$ cat config.mk
export PLATFORM = ihp-sg13g2
export DESIGN_NAME = max_pool_unit
export DESIGN_NICKNAME = d
export VERILOG_FILES = /design/src/rtl/max_pool_unit.sv
export SDC_FILE = /design/constraint.sdc
export NUM_CORES = 1
export LEC_CHECK = 0
export ABC_AREA = 1
export BUFFER_PORTS_ARGS = -buffer_cell sg13g2_buf_2
export CAP_MARGIN = 20
export CORE_MARGIN = 30
export CORE_UTILIZATION = 58
export CTS_CLUSTER_DIAMETER = 60
export DETAILED_ROUTE_END_ITERATION = 12
export PLACE_DENSITY = 0.94
export SYNTH_ARGS = -nofsm -noshare
export SYNTH_HDL_FRONTEND = slang
export SYNTH_SLANG_ARGS = --single-unit
export TNS_END_PERCENT = 5
$ cat constraint.sdc
create_clock -name clk -period 1.6 [get_ports clk]
set_input_delay 0.24 -clock clk [delete_from_list [all_inputs] [get_ports clk]]
set_output_delay 0.24 -clock clk [all_outputs]
set_load 0.05 [all_outputs]
$ cat src/rtl/max_pool_unit.sv
// Multi-channel max-pooling engine: per-channel running max and argmax over WIN beats,
// valid/ready on both sides, signed/unsigned compare latched on each window's first beat.
module max_pool_unit #(
  parameter int DATA_W = 8,
  parameter int CH     = 4,
  parameter int WIN    = 4,
  parameter int IDX_W  = (WIN > 2) ? $clog2(WIN) : 1
) (
  input  logic                clk,
  input  logic                rst,
  input  logic                clear,
  input  logic                signed_mode,
  input  logic                in_valid,
  output logic                in_ready,
  input  logic [CH*DATA_W-1:0] in_data,
  output logic                out_valid,
  input  logic                out_ready,
  output logic [CH*DATA_W-1:0] out_data,
  output logic [CH*IDX_W-1:0]  out_idx,
  output logic [IDX_W-1:0]     win_cnt
);

  localparam logic [IDX_W-1:0] LAST_BEAT = IDX_W'(WIN - 1);

  logic [IDX_W-1:0] cnt_reg;
  logic             mode_reg;
  logic             out_valid_reg;
  logic             accept;
  logic             first_beat;
  logic             last_beat;
  logic             cmp_signed;

  // Backpressure is conservative: any unconsumed result stalls the input side.
  assign in_ready   = !clear && !(out_valid_reg && !out_ready);
  assign accept     = in_valid && in_ready;
  assign first_beat = (cnt_reg == '0);
  assign last_beat  = (cnt_reg == LAST_BEAT);
  // The first beat of a window compares nothing, but its mode must already govern WIN=1 loads.
  assign cmp_signed = first_beat ? signed_mode : mode_reg;

  assign out_valid = out_valid_reg;
  assign win_cnt   = cnt_reg;

  always_ff @(posedge clk or negedge rst) begin
    if (!rst) begin
      cnt_reg       <= '0;
      mode_reg      <= 1'b0;
      out_valid_reg <= 1'b0;
    end else begin
      if (clear) begin
        cnt_reg <= '0;
      end else if (accept) begin
        if (first_beat) begin
          mode_reg <= signed_mode;
        end
        if (last_beat) begin
          cnt_reg <= '0;
        end else begin
          cnt_reg <= cnt_reg + 1'b1;
        end
      end

      // A fresh result wins over consumption of the old one in the same cycle.
      if (accept && last_beat) begin
        out_valid_reg <= 1'b1;
      end else if (out_valid_reg && out_ready) begin
        out_valid_reg <= 1'b0;
      end
    end
  end

  genvar gi;
  generate
    for (gi = 0; gi < CH; gi++) begin : g_ch
      logic [DATA_W-1:0] sample;
      logic [DATA_W-1:0] max_reg;
      logic [DATA_W-1:0] max_next;
      logic [IDX_W-1:0]  idx_reg;
      logic [IDX_W-1:0]  idx_next;
      logic [DATA_W-1:0] res_max_reg;
      logic [IDX_W-1:0]  res_idx_reg;
      logic              greater;

      assign sample = in_data[gi*DATA_W +: DATA_W];

      always_comb begin
        greater  = 1'b0;
        max_next = max_reg;
        idx_next = idx_reg;
        if (cmp_signed) begin
          greater = ($signed(sample) > $signed(max_reg));
        end else begin
          greater = (sample > max_reg);
        end
        if (first_beat) begin
          max_next = sample;
          idx_next = '0;
        end else if (greater) begin
          max_next = sample;
          idx_next = cnt_reg;
        end
      end

      always_ff @(posedge clk or negedge rst) begin
        if (!rst) begin
          max_reg     <= '0;
          idx_reg     <= '0;
          res_max_reg <= '0;
          res_idx_reg <= '0;
        end else if (accept) begin
          max_reg <= max_next;
          idx_reg <= idx_next;
          if (last_beat) begin
            res_max_reg <= max_next;
            res_idx_reg <= idx_next;
          end
        end
      end

      assign out_data[gi*DATA_W +: DATA_W] = res_max_reg;
      assign out_idx[gi*IDX_W +: IDX_W]    = res_idx_reg;
    end
  endgenerate

endmodule

==> results of run 1 <==
## area by class of cell
class	count	area [um2]
Fill cell	817	5019
Inverter	72	408.2
Clock buffer	17	391.9
Timing Repair Buffer	144	1252
Clock inverter	12	65.32
Sequential cell	84	4115
Multi-Input combinational cell	530	4316
## per-stage QoR
step	std cells	util (%)	instance area, um2	hold WS (ns)
2_1_floorplan	715	-	9108	0.2657
3_3_place_gp	830	64.72	10080	0.2794
3_5_place_dp	830	64.72	10080	0.2838
4_1_cts	859	67.66	10530	0.08997
5_1_grt	859	67.76	10550	0.09514
6_report	859	67.76	10550	0.1023
## worst register-to-register path, stage by stage, from the launching register on
cell	delay, ns
dfrbpq_1	0.18
inv_2	0.08
nand2_2	0.10
o21ai_1	0.12
buf_2	0.14
nand2_2	0.06
nor2_2	0.06
a21oi_1	0.08
nand2_2	0.07
buf_1	0.16
nand3_1	0.15
nand3_1	0.10
nand2_1	0.06
## timing repair
action | in CTS | in global routing
endpoints found under the hold margin | 0 | 0
gates resized for setup | 0 | 6
setup buffers | 0 | 0
endpoints found under the setup margin | 0 | 59
## kinds of logic after synthesis
kind of cell,count (synthesis),synth area share [%]
AND/OR/NAND/NOR,500,44.34
buffers and inverters,101,7.470
flip-flops,84,45.18
AO/OA/AOI/OAI,30,3.008
## power groups by stage
stage	logic [mW]	clock network (mW)	registers (mW)
after floorplan	1.95	0	5.10
after global placement	3.52	0	4.39
after detailed placement	3.61	0	4.41
after CTS	3.65	1.37	4.39
after global routing	4.06	1.45	4.45
final	3.66	1.35	4.39
## Yosys cell counts
cell	number	share of area, %
a21oi_1	11	1.1
a22oi_1	1	0.12
and2_1	5	0.50
buf_1	21	1.7
buf_2	1	0.10
buf_4	6	0.96
buf_8	1	0.26
dfrbpq_1	84	45
inv_1	69	4.1
inv_2	2	0.16
inv_8	1	0.20
nand2_1	272	22
nand2_2	36	4.3
nand2b_1	13	1.3
nand3_1	116	12
nor2_1	40	3.2
nor2_2	2	0.24
nor2b_1	6	0.60
nor3_1	7	0.70
o21ai_1	18	1.8
or2_1	3	0.30
## placed cells by master, fill, tap and decap left out, types with 13 or more instances in the layout
cell type,n
nand2_1,271
nand3_1,116
buf_2,93
dfrbpq_1,84
inv_1,81
buf_1,47
nor2_1,40
nand2_2,37
o21ai_1,18
buf_8,17
nand2b_1,13
## layer usage
layer,up-vias,share of wire (%),global-route usage [%]
Metal5,-,0,0
Metal4,0,3.7,0
Metal3,127,44,12.13
Metal2,2178,52,19.33
Metal1,2580,-,-
## path summary, 6_finish.rpt
check	from	end	slack (ns)	cells past startpoint
max	win_cnt[1]	g_ch[2].max_reg[1]	0.13	12
min	out_ready	out_valid	0.10	3
max reg2reg	win_cnt[1]	g_ch[2].max_reg[1]	0.13	12
min reg2reg	g_ch[2].res_max_reg[2]	g_ch[2].res_max_reg[2]	0.29	2
max in group asynchronous	rst	g_ch[3].res_max_reg[4]	0.98	3
min in group asynchronous	rst	g_ch[0].max_reg[4]	0.15	1
==> metrics.md, run 1 <==
| Metric | Value |
|---|---|
| Ys Warns | `1` |
| Root Driver | `buf_4` |
| Die Area | `approximately 34000 um2` |
| Pleak | `roughly 370 nW` |
| Via density | `approximately 5.7` |
| CP Max Fanout | `7` |
| Largest net degree at the start of global routing | `17` |
| Vias in the first global route | `between 4000 and 5000` |
| Area growth, synth to finish | `15.82%` |
| I/O pin count | `82` |
| Pins Over Slew Limit | `0` |
| Startpoint type of the worst setup path | `flop` |
| DRT Wirelength | `roughly 19000 um` |
| Internal power | `around 6.0 mW` |
| # setup viols final | `0` |
| Die W | `around 190 um` |
| RSZ-0062 raised after global routing | `no` |
| Pwr Total | `9.395 mW` |
| Worst skew pair latency | `0.34 ns` |
| ANT nets after route | `0` |
| Synth cell types | `21` |
| Final GP Congestion | `between 0.5 and 0.6` |
| Wire length on Metal2 | `9939 um` |
| Worst-path clk slew | `~0.040 ns` |
| CTS Hold Bufs | `0` |
| Wirelength per Cell | `roughly 22 um` |
| Tightest Pin Transition | `around 0.23 ns` |
| Fin crit share | `approximately nine tenths` |
| Syn Nets | `roughly 750` |
| Detail Route Metal4 WL | `696 um` |
| FMAX | `~700 MHz` |
| Worst Hold Class | `in2reg` |
| Slowest stage delay, CP | `0.18 ns` |
| WP buf/inv | `3` |
| Synthesized area per cell | `between 10 and 15 um2` |
| CP Capture Type | `flop` |
| PortBufs | `between 80 and 90` |
| Worst Path Class, Setup | `reg2reg` |
| Register bit total from synthesis | `84` |
| Setup slack after layout | `approximately 0.13 ns` |
| Global route total overflow | `0` |
| Initial core utilization | `between 50% and 60%` |
| HPWL Detailed | `between 10000 and 15000 um` |
| CP delay by family, top | `simple AND/OR/NAND/NOR gates` |
| Sequence of cells on the critical path | `inv_2, nand2_2, o21ai_1, buf_2, nand2_2, nor2_2, a21oi_1, nand2_2, buf_1, nand3_1, nand3_1, nand2_1` |
| Sw frac | `between 30% and 40%` |
| Max Cap Viol | `0` |
| Vias | `~5000` |
| Post-layout min period | `approximately 1.5 ns` |
| Slowest-stage cell, CP | `dfrbpq_1` |
| Htree depth | `4` |
| Share of layout cells above drive strength 1 | `18.16%` |
| First-pass GRT wire length | `30180 um` |
| Skew final | `0.005336 ns` |
| Seq/Total Area, Yosys | `between 40% and 50%` |
| Residual DRC count | `0` |
| Die Ht | `~190 um` |
| 1st-iter DRT viols | `about 260` |
| Clock sink count | `between 80 and 90` |
| Site Rows | `33` |
| Combinational share of power | `between 30% and 40%` |
| Pins over their fanout limit | `1` |
| Tap cell count | `0` |
| Mapped Area | `just over 9000 um2` |
| DR pass1 iterations | `4` |
| VDD IR max | `approximately 68 mV` |
| Final Hold Fails | `0` |
| Layout Nets | `887` |
| Core area | `15570 um2` |
| CTS tree | `done` |
| Gate Count Post-Synth | `~720` |
| CP arrival | `around 1.7 ns` |
| Max Buffers Root-to-Sink | `2` |
| Total negative slack | `0 ns` |
| Setup slack after placement | `just under 0.07 ns` |
| Most Frequent Cell on Critical Path | `nand2_2` |
| Net Sw Power | `around 3.4 mW` |
| Metal3 WL | `8350 um` |
| Tot GR Track Use | `7.671%` |
| Num CTS Buffers | `17` |
| Failing checks | `fanout limit` |
| Clock share of power | `14.3%` |
| # diodes | `0` |
| Part of the power in registers | `46.7%` |
| CP required | `between 1.5 and 2 ns` |
| Slew HR | `90.97%` |
| Status | `finished, violations left` |
| Pwr/cell area | `approximately 890 nW/um2` |
| Initial antenna violation count | `0` |
Power figures use the tool's default switching activity.
==> run 2, diff against run 1 <==
- CAP_MARGIN: 20 -> default
- RECOVER_POWER: default -> 25
- SLEW_MARGIN: default -> 20
==> run 2 against run 1 <==
Sequential share of layout area about the same. Via count decreased by 0.47%. Utilization about the same. Cell count unchanged. Maximum frequency increased by 0.72%. Worst setup slack improved by 0.011 ns. Non-clock buffer count unchanged. Routed wire length down 0.13%. The run still ends with fanout limit unresolved. Register-to-register slack about the same. Sequential power about the same. Highest routed layer unchanged. Clock-buffer cell count unchanged. Global-route usage unchanged.
==> metrics.md, run 2 (synthesis gave the netlist of run 1 again) <==
| Metric | Value |
|---|---|
| Slew HR | `90.98% (about the same)` |
| Wirelength per Cell | `22.07 um (-0.13%)` |
| Vias in the first global route | `4877 (unchanged)` |
| Max Cap Viol | `0 (unchanged)` |
| Core area | `15570 um2 (unchanged)` |
| Status | `finished, violations left` |
| ANT nets after route | `0 (unchanged)` |
| Total negative slack | `0 ns (unchanged)` |
| CP arrival | `1.68 ns (about the same)` |
| Worst Hold Class | `in2reg` |
| Via density | `5.660 (-0.47%)` |
| Wire length on Metal2 | `9882 um (-0.57%)` |
| Post-layout min period | `1.459 ns (-0.01053 ns)` |
| Critical register-to-register path startpoint | `win_cnt[1]` |
| Slowest-stage cell, CP | `dfrbpq_1` |
| HPWL Detailed | `14940 um (unchanged)` |
| R2R depth | `12 (unchanged)` |
| Share of layout cells above drive strength 1 | `17.81% (-0.35 points)` |
| DRT Wirelength | `18960 um (-0.13%)` |
| Site Rows | `33 (unchanged)` |
| 1st-iter DRT viols | `256 (-0.39%)` |
| Post-Place Cells | `830 (unchanged)` |
| Layout Nets | `887 (unchanged)` |
| CTS tree | `done` |
| Final cell count without fillers | `859 (unchanged)` |
| Residual DRC count | `0 (unchanged)` |
| Skew final | `0.005246 ns (-0.00008968 ns)` |
| Detail Route Metal4 WL | `702 um (+0.86%)` |
| Largest net degree at the start of global routing | `17 (unchanged)` |
| CP Max Fanout | `7 (unchanged)` |
| CTS Hold Bufs | `0 (unchanged)` |
| Global route total overflow | `0 (unchanged)` |
| Fin crit share | `91.21% (-0.66 points)` |
| Clock sink count | `84 (unchanged)` |
| Hold path startpoint | `out_ready` |
| Tap cell count | `0 (unchanged)` |
| Final Hold Fails | `0 (unchanged)` |
| Root Driver | `buf_4` |
| Final GP Congestion | `0.5083 (unchanged)` |
| Sequence of cells on the critical path | `inv_2, nand2_2, o21ai_1, buf_2, nand2_2, nor2_2, a21oi_1, nand2_2, buf_1, nand3_1, nand3_1, nand2_1` |
| Pins over their fanout limit | `1 (unchanged)` |
| Die W | `185.3 um (unchanged)` |
| CP Capture Type | `flop` |
| PortBufs | `81 (unchanged)` |
| Tightest Pin Transition | `0.2262 ns (-0.0002382 ns)` |
| I/O pin count | `82 (unchanged)` |
| Worst Hold End | `out_valid` |
| Most Frequent Cell on Critical Path | `nand2_2` |
| Max Buffers Root-to-Sink | `2 (unchanged)` |
| Worst-path clk slew | `0.04 ns (about the same)` |
| Pins Over Slew Limit | `0 (unchanged)` |
| Worst skew pair latency | `0.34 ns (about the same)` |
| Failing checks | `fanout limit` |
| Hold depth | `3 (unchanged)` |
| First-pass GRT wire length | `30180 um (unchanged)` |
| Vias | `4862 (-0.47%)` |
| Reg2reg end | `g_ch[2].max_reg[1]` |
| Initial core utilization | `58.51% (unchanged)` |
| Area growth, synth to finish | `15.76% (about the same)` |
| Die Ht | `185.3 um (unchanged)` |
| Die Area | `34340 um2 (unchanged)` |
| FMAX | `685.3 MHz (+0.72%)` |
| Pwr/cell area | `891.1 nW/um2 (about the same)` |
| VDD IR max | `67.50 mV (about the same)` |
| DR pass1 iterations | `4 (unchanged)` |
| Commonest non-fill, non-tap cell in the layout | `nand2_1` |
| Slowest stage delay, CP | `0.18 ns (about the same)` |
| Metal3 WL | `8377 um (+0.32%)` |
| Worst Path Class, Setup | `reg2reg` |
| Num CTS Buffers | `17 (unchanged)` |
| # setup viols final | `0 (unchanged)` |
| RSZ-0062 raised after global routing | `no` |
| Pleak | `368.4 nW (about the same)` |
| # diodes | `0 (unchanged)` |
| CP required | `1.82 ns (about the same)` |
| Initial antenna violation count | `0 (unchanged)` |
| Most frequent cells in the layout | `271 x nand2_1, 116 x nand3_1, 90 x buf_2, 84 x dfrbpq_1, 81 x inv_1` |
| Htree depth | `4 (unchanged)` |
| R2r setup slk | `0.14 ns (about the same)` |
| Startpoint type of the worst setup path | `flop` |
| Tot GR Track Use | `7.671% (unchanged)` |
[run 2: cell types whose count changed in the layout (fill, tap and decap cells not counted)]
| cell | previous run | this run |
|---|---|---|
| buf_2 | 93 | 90 |
| buf_1 | 47 | 50 |
[run 2: worst max-delay path, delay by kind of cell (launching register included)]
family | cells | cell delay [ns]
and+or+nand+nor | 7 | 0.58
buffers and inverters | 3 | 0.37
DFF | 1 | 0.18
AOI/OAI and AO/OA | 2 | 0.20
[run 2: how the worst max path moves through the flow]
stage / start / end / slack, ns / cells after the start
floorplan: out_valid / g_ch[0].res_max_reg[5] / 0.08 / 10
global placement: in_data[7] / g_ch[0].res_idx_reg[0] / 0.14 / 13
detailed placement: in_data[7] / g_ch[0].res_idx_reg[0] / 0.07 / 13
CTS: win_cnt[1] / g_ch[3].res_max_reg[1] / 0.09 / 12
global route: win_cnt[1] / g_ch[2].max_reg[1] / 0.002 / 12
finish: win_cnt[1] / g_ch[2].max_reg[1] / 0.14 / 12
[run 2: power by group]
| part | switching [mW] | internal (mW) | total (mW) |
|---|---|---|---|
| sequential | 0.336 | 4.05 | 4.39 |
| clock | 0.571 | 0.777 | 1.35 |
| combinational | 2.49 | 1.17 | 3.66 |
[run 2: layout make-up]
cell class | instances | area (um2)
fill | 818 | 5024
multi-input combinational | 530 | 4316
sequential | 84 | 4115
timing repair buffer | 144 | 1246
inverter | 72 | 408.2
clock buffer | 17 | 391.9
clock inverter | 12 | 65.32
[run 2: timing repair]
action                                  CTS  global route
endpoints found under the setup margin    0            59
setup buffers                             0             0
gates resized for setup                   0             6
[run 2: metrics by stage]
step | cell area [um2] | total power [mW] | util [%] | setup WS, ns | hold WS, ns
2_1_floorplan | 9108 | 7.047 | - | 0.08392 | 0.2657
6_report | 10540 | 9.395 | 67.73 | 0.1407 | 0.1028
4_1_cts | 10530 | 9.406 | 67.66 | 0.08866 | 0.08997
3_3_place_gp | 10080 | 7.906 | 64.72 | 0.1352 | 0.2794
5_1_grt | 10540 | 9.952 | 67.73 | 0.002017 | 0.09514
3_5_place_dp | 10080 | 8.023 | 64.72 | 0.06896 | 0.2838
[run 2: per-layer routing]
metal	share of wire, %	vias to the layer above	global-route usage (%)
Metal5	0	-	0
Metal4	3.7	0	0
Metal3	44	128	12.13
Metal2	52	2156	19.33
Metal1	-	2578	-
==> run 3, diff against run 2 <==
- PLACE_DENSITY: 0.94 -> default
- PLACE_DENSITY_LB_ADDON: default -> 0.25
==> run 3 against run 2 <==
The run still ends with fanout limit unresolved. Critical path depth did not move. Worst setup slack got worse by 0.030 ns. Clock-buffer cell count did not move. Via count rose by 2.8%. Critical endpoint is now g_ch[1].res_max_reg[2]. Largest cell class unchanged.
==> metrics.md, run 3 (synthesis gave the netlist of run 1 again) <==
| Metric | Value |
|---|---|
| Status | `finished, violations left` |
| Failing checks | `fanout limit` |
| Tightest Pin Transition | `0.2431 ns (+0.01688 ns)` |
| Critical register-to-register path startpoint | `win_cnt[0]` |
| Worst-path clk slew | `0.04 ns (about the same)` |
| # setup viols final | `0 (unchanged)` |
| Core area | `15570 um2 (unchanged)` |
| Clock sink count | `84 (unchanged)` |
| CP required | `1.82 ns (about the same)` |
| Global route total overflow | `0 (unchanged)` |
| HPWL Detailed | `15580 um (+4.3%)` |
| Share of layout cells above drive strength 1 | `17.03% (-0.78 points)` |
| Post-Place Cells | `832 (+0.24%)` |
| CP arrival | `1.71 ns (+0.03 ns)` |
| Vias | `5000 (+2.8%)` |
| Reg2reg end | `g_ch[1].res_max_reg[2]` |
| RSZ-0062 raised after global routing | `no` |
| Largest net degree at the start of global routing | `17 (unchanged)` |
| Tot GR Track Use | `7.734% (+0.063 points)` |
| Hold depth | `3 (unchanged)` |
| Reg area | `4115 um2 (unchanged)` |
| Sequence of cells on the critical path | `inv_8, nand2_2, o21ai_1, buf_2, nand2_2, nor2_1, a21oi_1, nand2_2, nand2_2, nand2_2, nand3_1, nand2_1` |
| Pins over their fanout limit | `1 (unchanged)` |
| I/O pin count | `82 (unchanged)` |
| Pins Over Slew Limit | `0 (unchanged)` |
| Wire length on Metal2 | `10110 um (+2.3%)` |
| Via density | `5.794 (+2.4%)` |
| # diodes | `0 (unchanged)` |
| Die W | `185.3 um (unchanged)` |
| Site Rows | `33 (unchanged)` |
| Startpoint type of the worst setup path | `flop` |
| Worst Hold Class | `in2reg` |
| R2R depth | `12 (unchanged)` |
| WP buf/inv | `2 (-1)` |
| Detail Route Metal4 WL | `929 um (+32%)` |
| Most frequent cells in the layout | `272 x nand2_1, 116 x nand3_1, 86 x buf_2, 84 x dfrbpq_1, 81 x inv_1` |
| Pwr/cell area | `894.1 nW/um2 (+0.33%)` |
| Final GP Congestion | `0.5044 (-0.77%)` |
| Initial core utilization | `58.51% (unchanged)` |
| Commonest non-fill, non-tap cell in the layout | `nand2_1` |
| DRT Wirelength | `19580 um (+3.3%)` |
| Initial antenna violation count | `0 (unchanged)` |
| CP delay by family, top | `simple AND/OR/NAND/NOR gates` |
| Most Frequent Cell on Critical Path | `nand2_2` |
| Pleak | `366.5 nW (-0.50%)` |
| Tap cell count | `0 (unchanged)` |
| Skew final | `0.005579 ns (+0.0003323 ns)` |
| Slowest-stage cell, CP | `dfrbpq_1` |
| R2r setup slk | `0.11 ns (-0.03 ns)` |
| CP Capture Type | `flop` |
| Area growth, synth to finish | `15.78% (about the same)` |
| Die Ht | `185.3 um (unchanged)` |
| ANT nets after route | `0 (unchanged)` |
| Root Driver | `buf_4` |
| Pwr Total | `9.428 mW (+0.35%)` |
| Highest Signal Layer | `Metal4` |
| PortBufs | `81 (unchanged)` |
| Residual DRC count | `0 (unchanged)` |
| Wirelength per Cell | `22.69 um (+2.8%)` |
| Fillers | `825 (+0.86%)` |
| Footprint of the multi-input gates | `4313 um2 (about the same)` |
| Max Cap Viol | `0 (unchanged)` |
| Final cell count without fillers | `863 (+0.47%)` |
| 1st-iter DRT viols | `222 (-13%)` |
| Worst skew pair latency | `0.34 ns (about the same)` |
| Num CTS Buffers | `17 (unchanged)` |
| Worst Path Class, Setup | `reg2reg` |
| Post-layout min period | `1.490 ns (+0.03045 ns)` |
| Hold path startpoint | `out_ready` |
| Layout Nets | `891 (+0.45%)` |
| Final Hold Fails | `0 (unchanged)` |
| Metal3 WL | `8539 um (+1.9%)` |
| Vias in the first global route | `4984 (+2.2%)` |
| VDD IR max | `10.32 mV (-85%)` |
| Worst Hold End | `out_valid` |
| Slew HR | `90.30% (-0.67 points)` |
| Fin crit share | `93.11% (+1.9 points)` |
| CP Max Fanout | `8 (+1)` |
| Htree depth | `4 (unchanged)` |
| Slowest stage delay, CP | `0.23 ns (+0.05 ns)` |
| First-pass GRT wire length | `31000 um (+2.7%)` |
| CTS Hold Bufs | `0 (unchanged)` |
| DR pass1 iterations | `4 (unchanged)` |
| Die Area | `34340 um2 (unchanged)` |
| Max Buffers Root-to-Sink | `2 (unchanged)` |
| Total negative slack | `0 ns (unchanged)` |
| FMAX | `671.3 MHz (-2.0%)` |
| CTS tree | `done` |
==> run 3: metrics by stage <==
stage | hold WS, ns | utilization (%) | area, um2 | worst slack, ns
after floorplan | 0.2657 | - | 9108 | 0.08392
after global placement | 0.2781 | 64.66 | 10070 | 0.1209
after detailed placement | 0.2838 | 64.66 | 10070 | 0.01184
after CTS | 0.09472 | 67.60 | 10520 | 0.05752
after global routing | 0.08242 | 67.74 | 10550 | 0.01381
final | 0.1095 | 67.74 | 10550 | 0.1103
==> run 3: cell type report <==
type                       count  area share [%]
sequential                    84           39.02
multi-input combinational    530           40.90
clock inverter                12          0.6194
clock buffer                  17           3.716
inverter                      72           3.871
timing repair buffer         148           11.87
==> run 3: worst max-delay path by stage <==
stage | start | to | slack, ns | cells after the start
global placement | in_data[7] | g_ch[0].res_idx_reg[0] | 0.12 | 13
finish | win_cnt[0] | g_ch[1].res_max_reg[2] | 0.11 | 12
CTS | win_cnt[0] | g_ch[2].max_reg[1] | 0.06 | 13
floorplan | out_valid | g_ch[0].res_max_reg[5] | 0.08 | 10
global route | win_cnt[0] | g_ch[1].res_max_reg[2] | 0.01 | 12
detailed placement | in_data[21] | g_ch[2].max_reg[1] | 0.01 | 14
==> run 3: where the power goes <==
part,switching [mW],internal (mW),total [mW]
Sequential,0.351,4.05,4.40
Clock,0.576,0.777,1.35
Combinational,2.50,1.18,3.67
Total,3.42,6.00,9.43
==> run 3: timing repair <==
action	in CTS	in global routing
setup buffers	0	2
resized for setup	0	5
endpoints found under the setup margin	0	31
==> run 3: tightest hold or removal path: stages <==
cell	delay [ns]
buf_2	0.05
nor2b_1	0.04
nand2b_1	0.08
==> run 3: metal layers <==
metal | global-route usage (%) | up-vias
Metal5 | 0 | -
Metal4 | 0.2083 | 0
Metal3 | 12.05 | 178
Metal2 | 19.52 | 2237
Metal1 | - | 2585
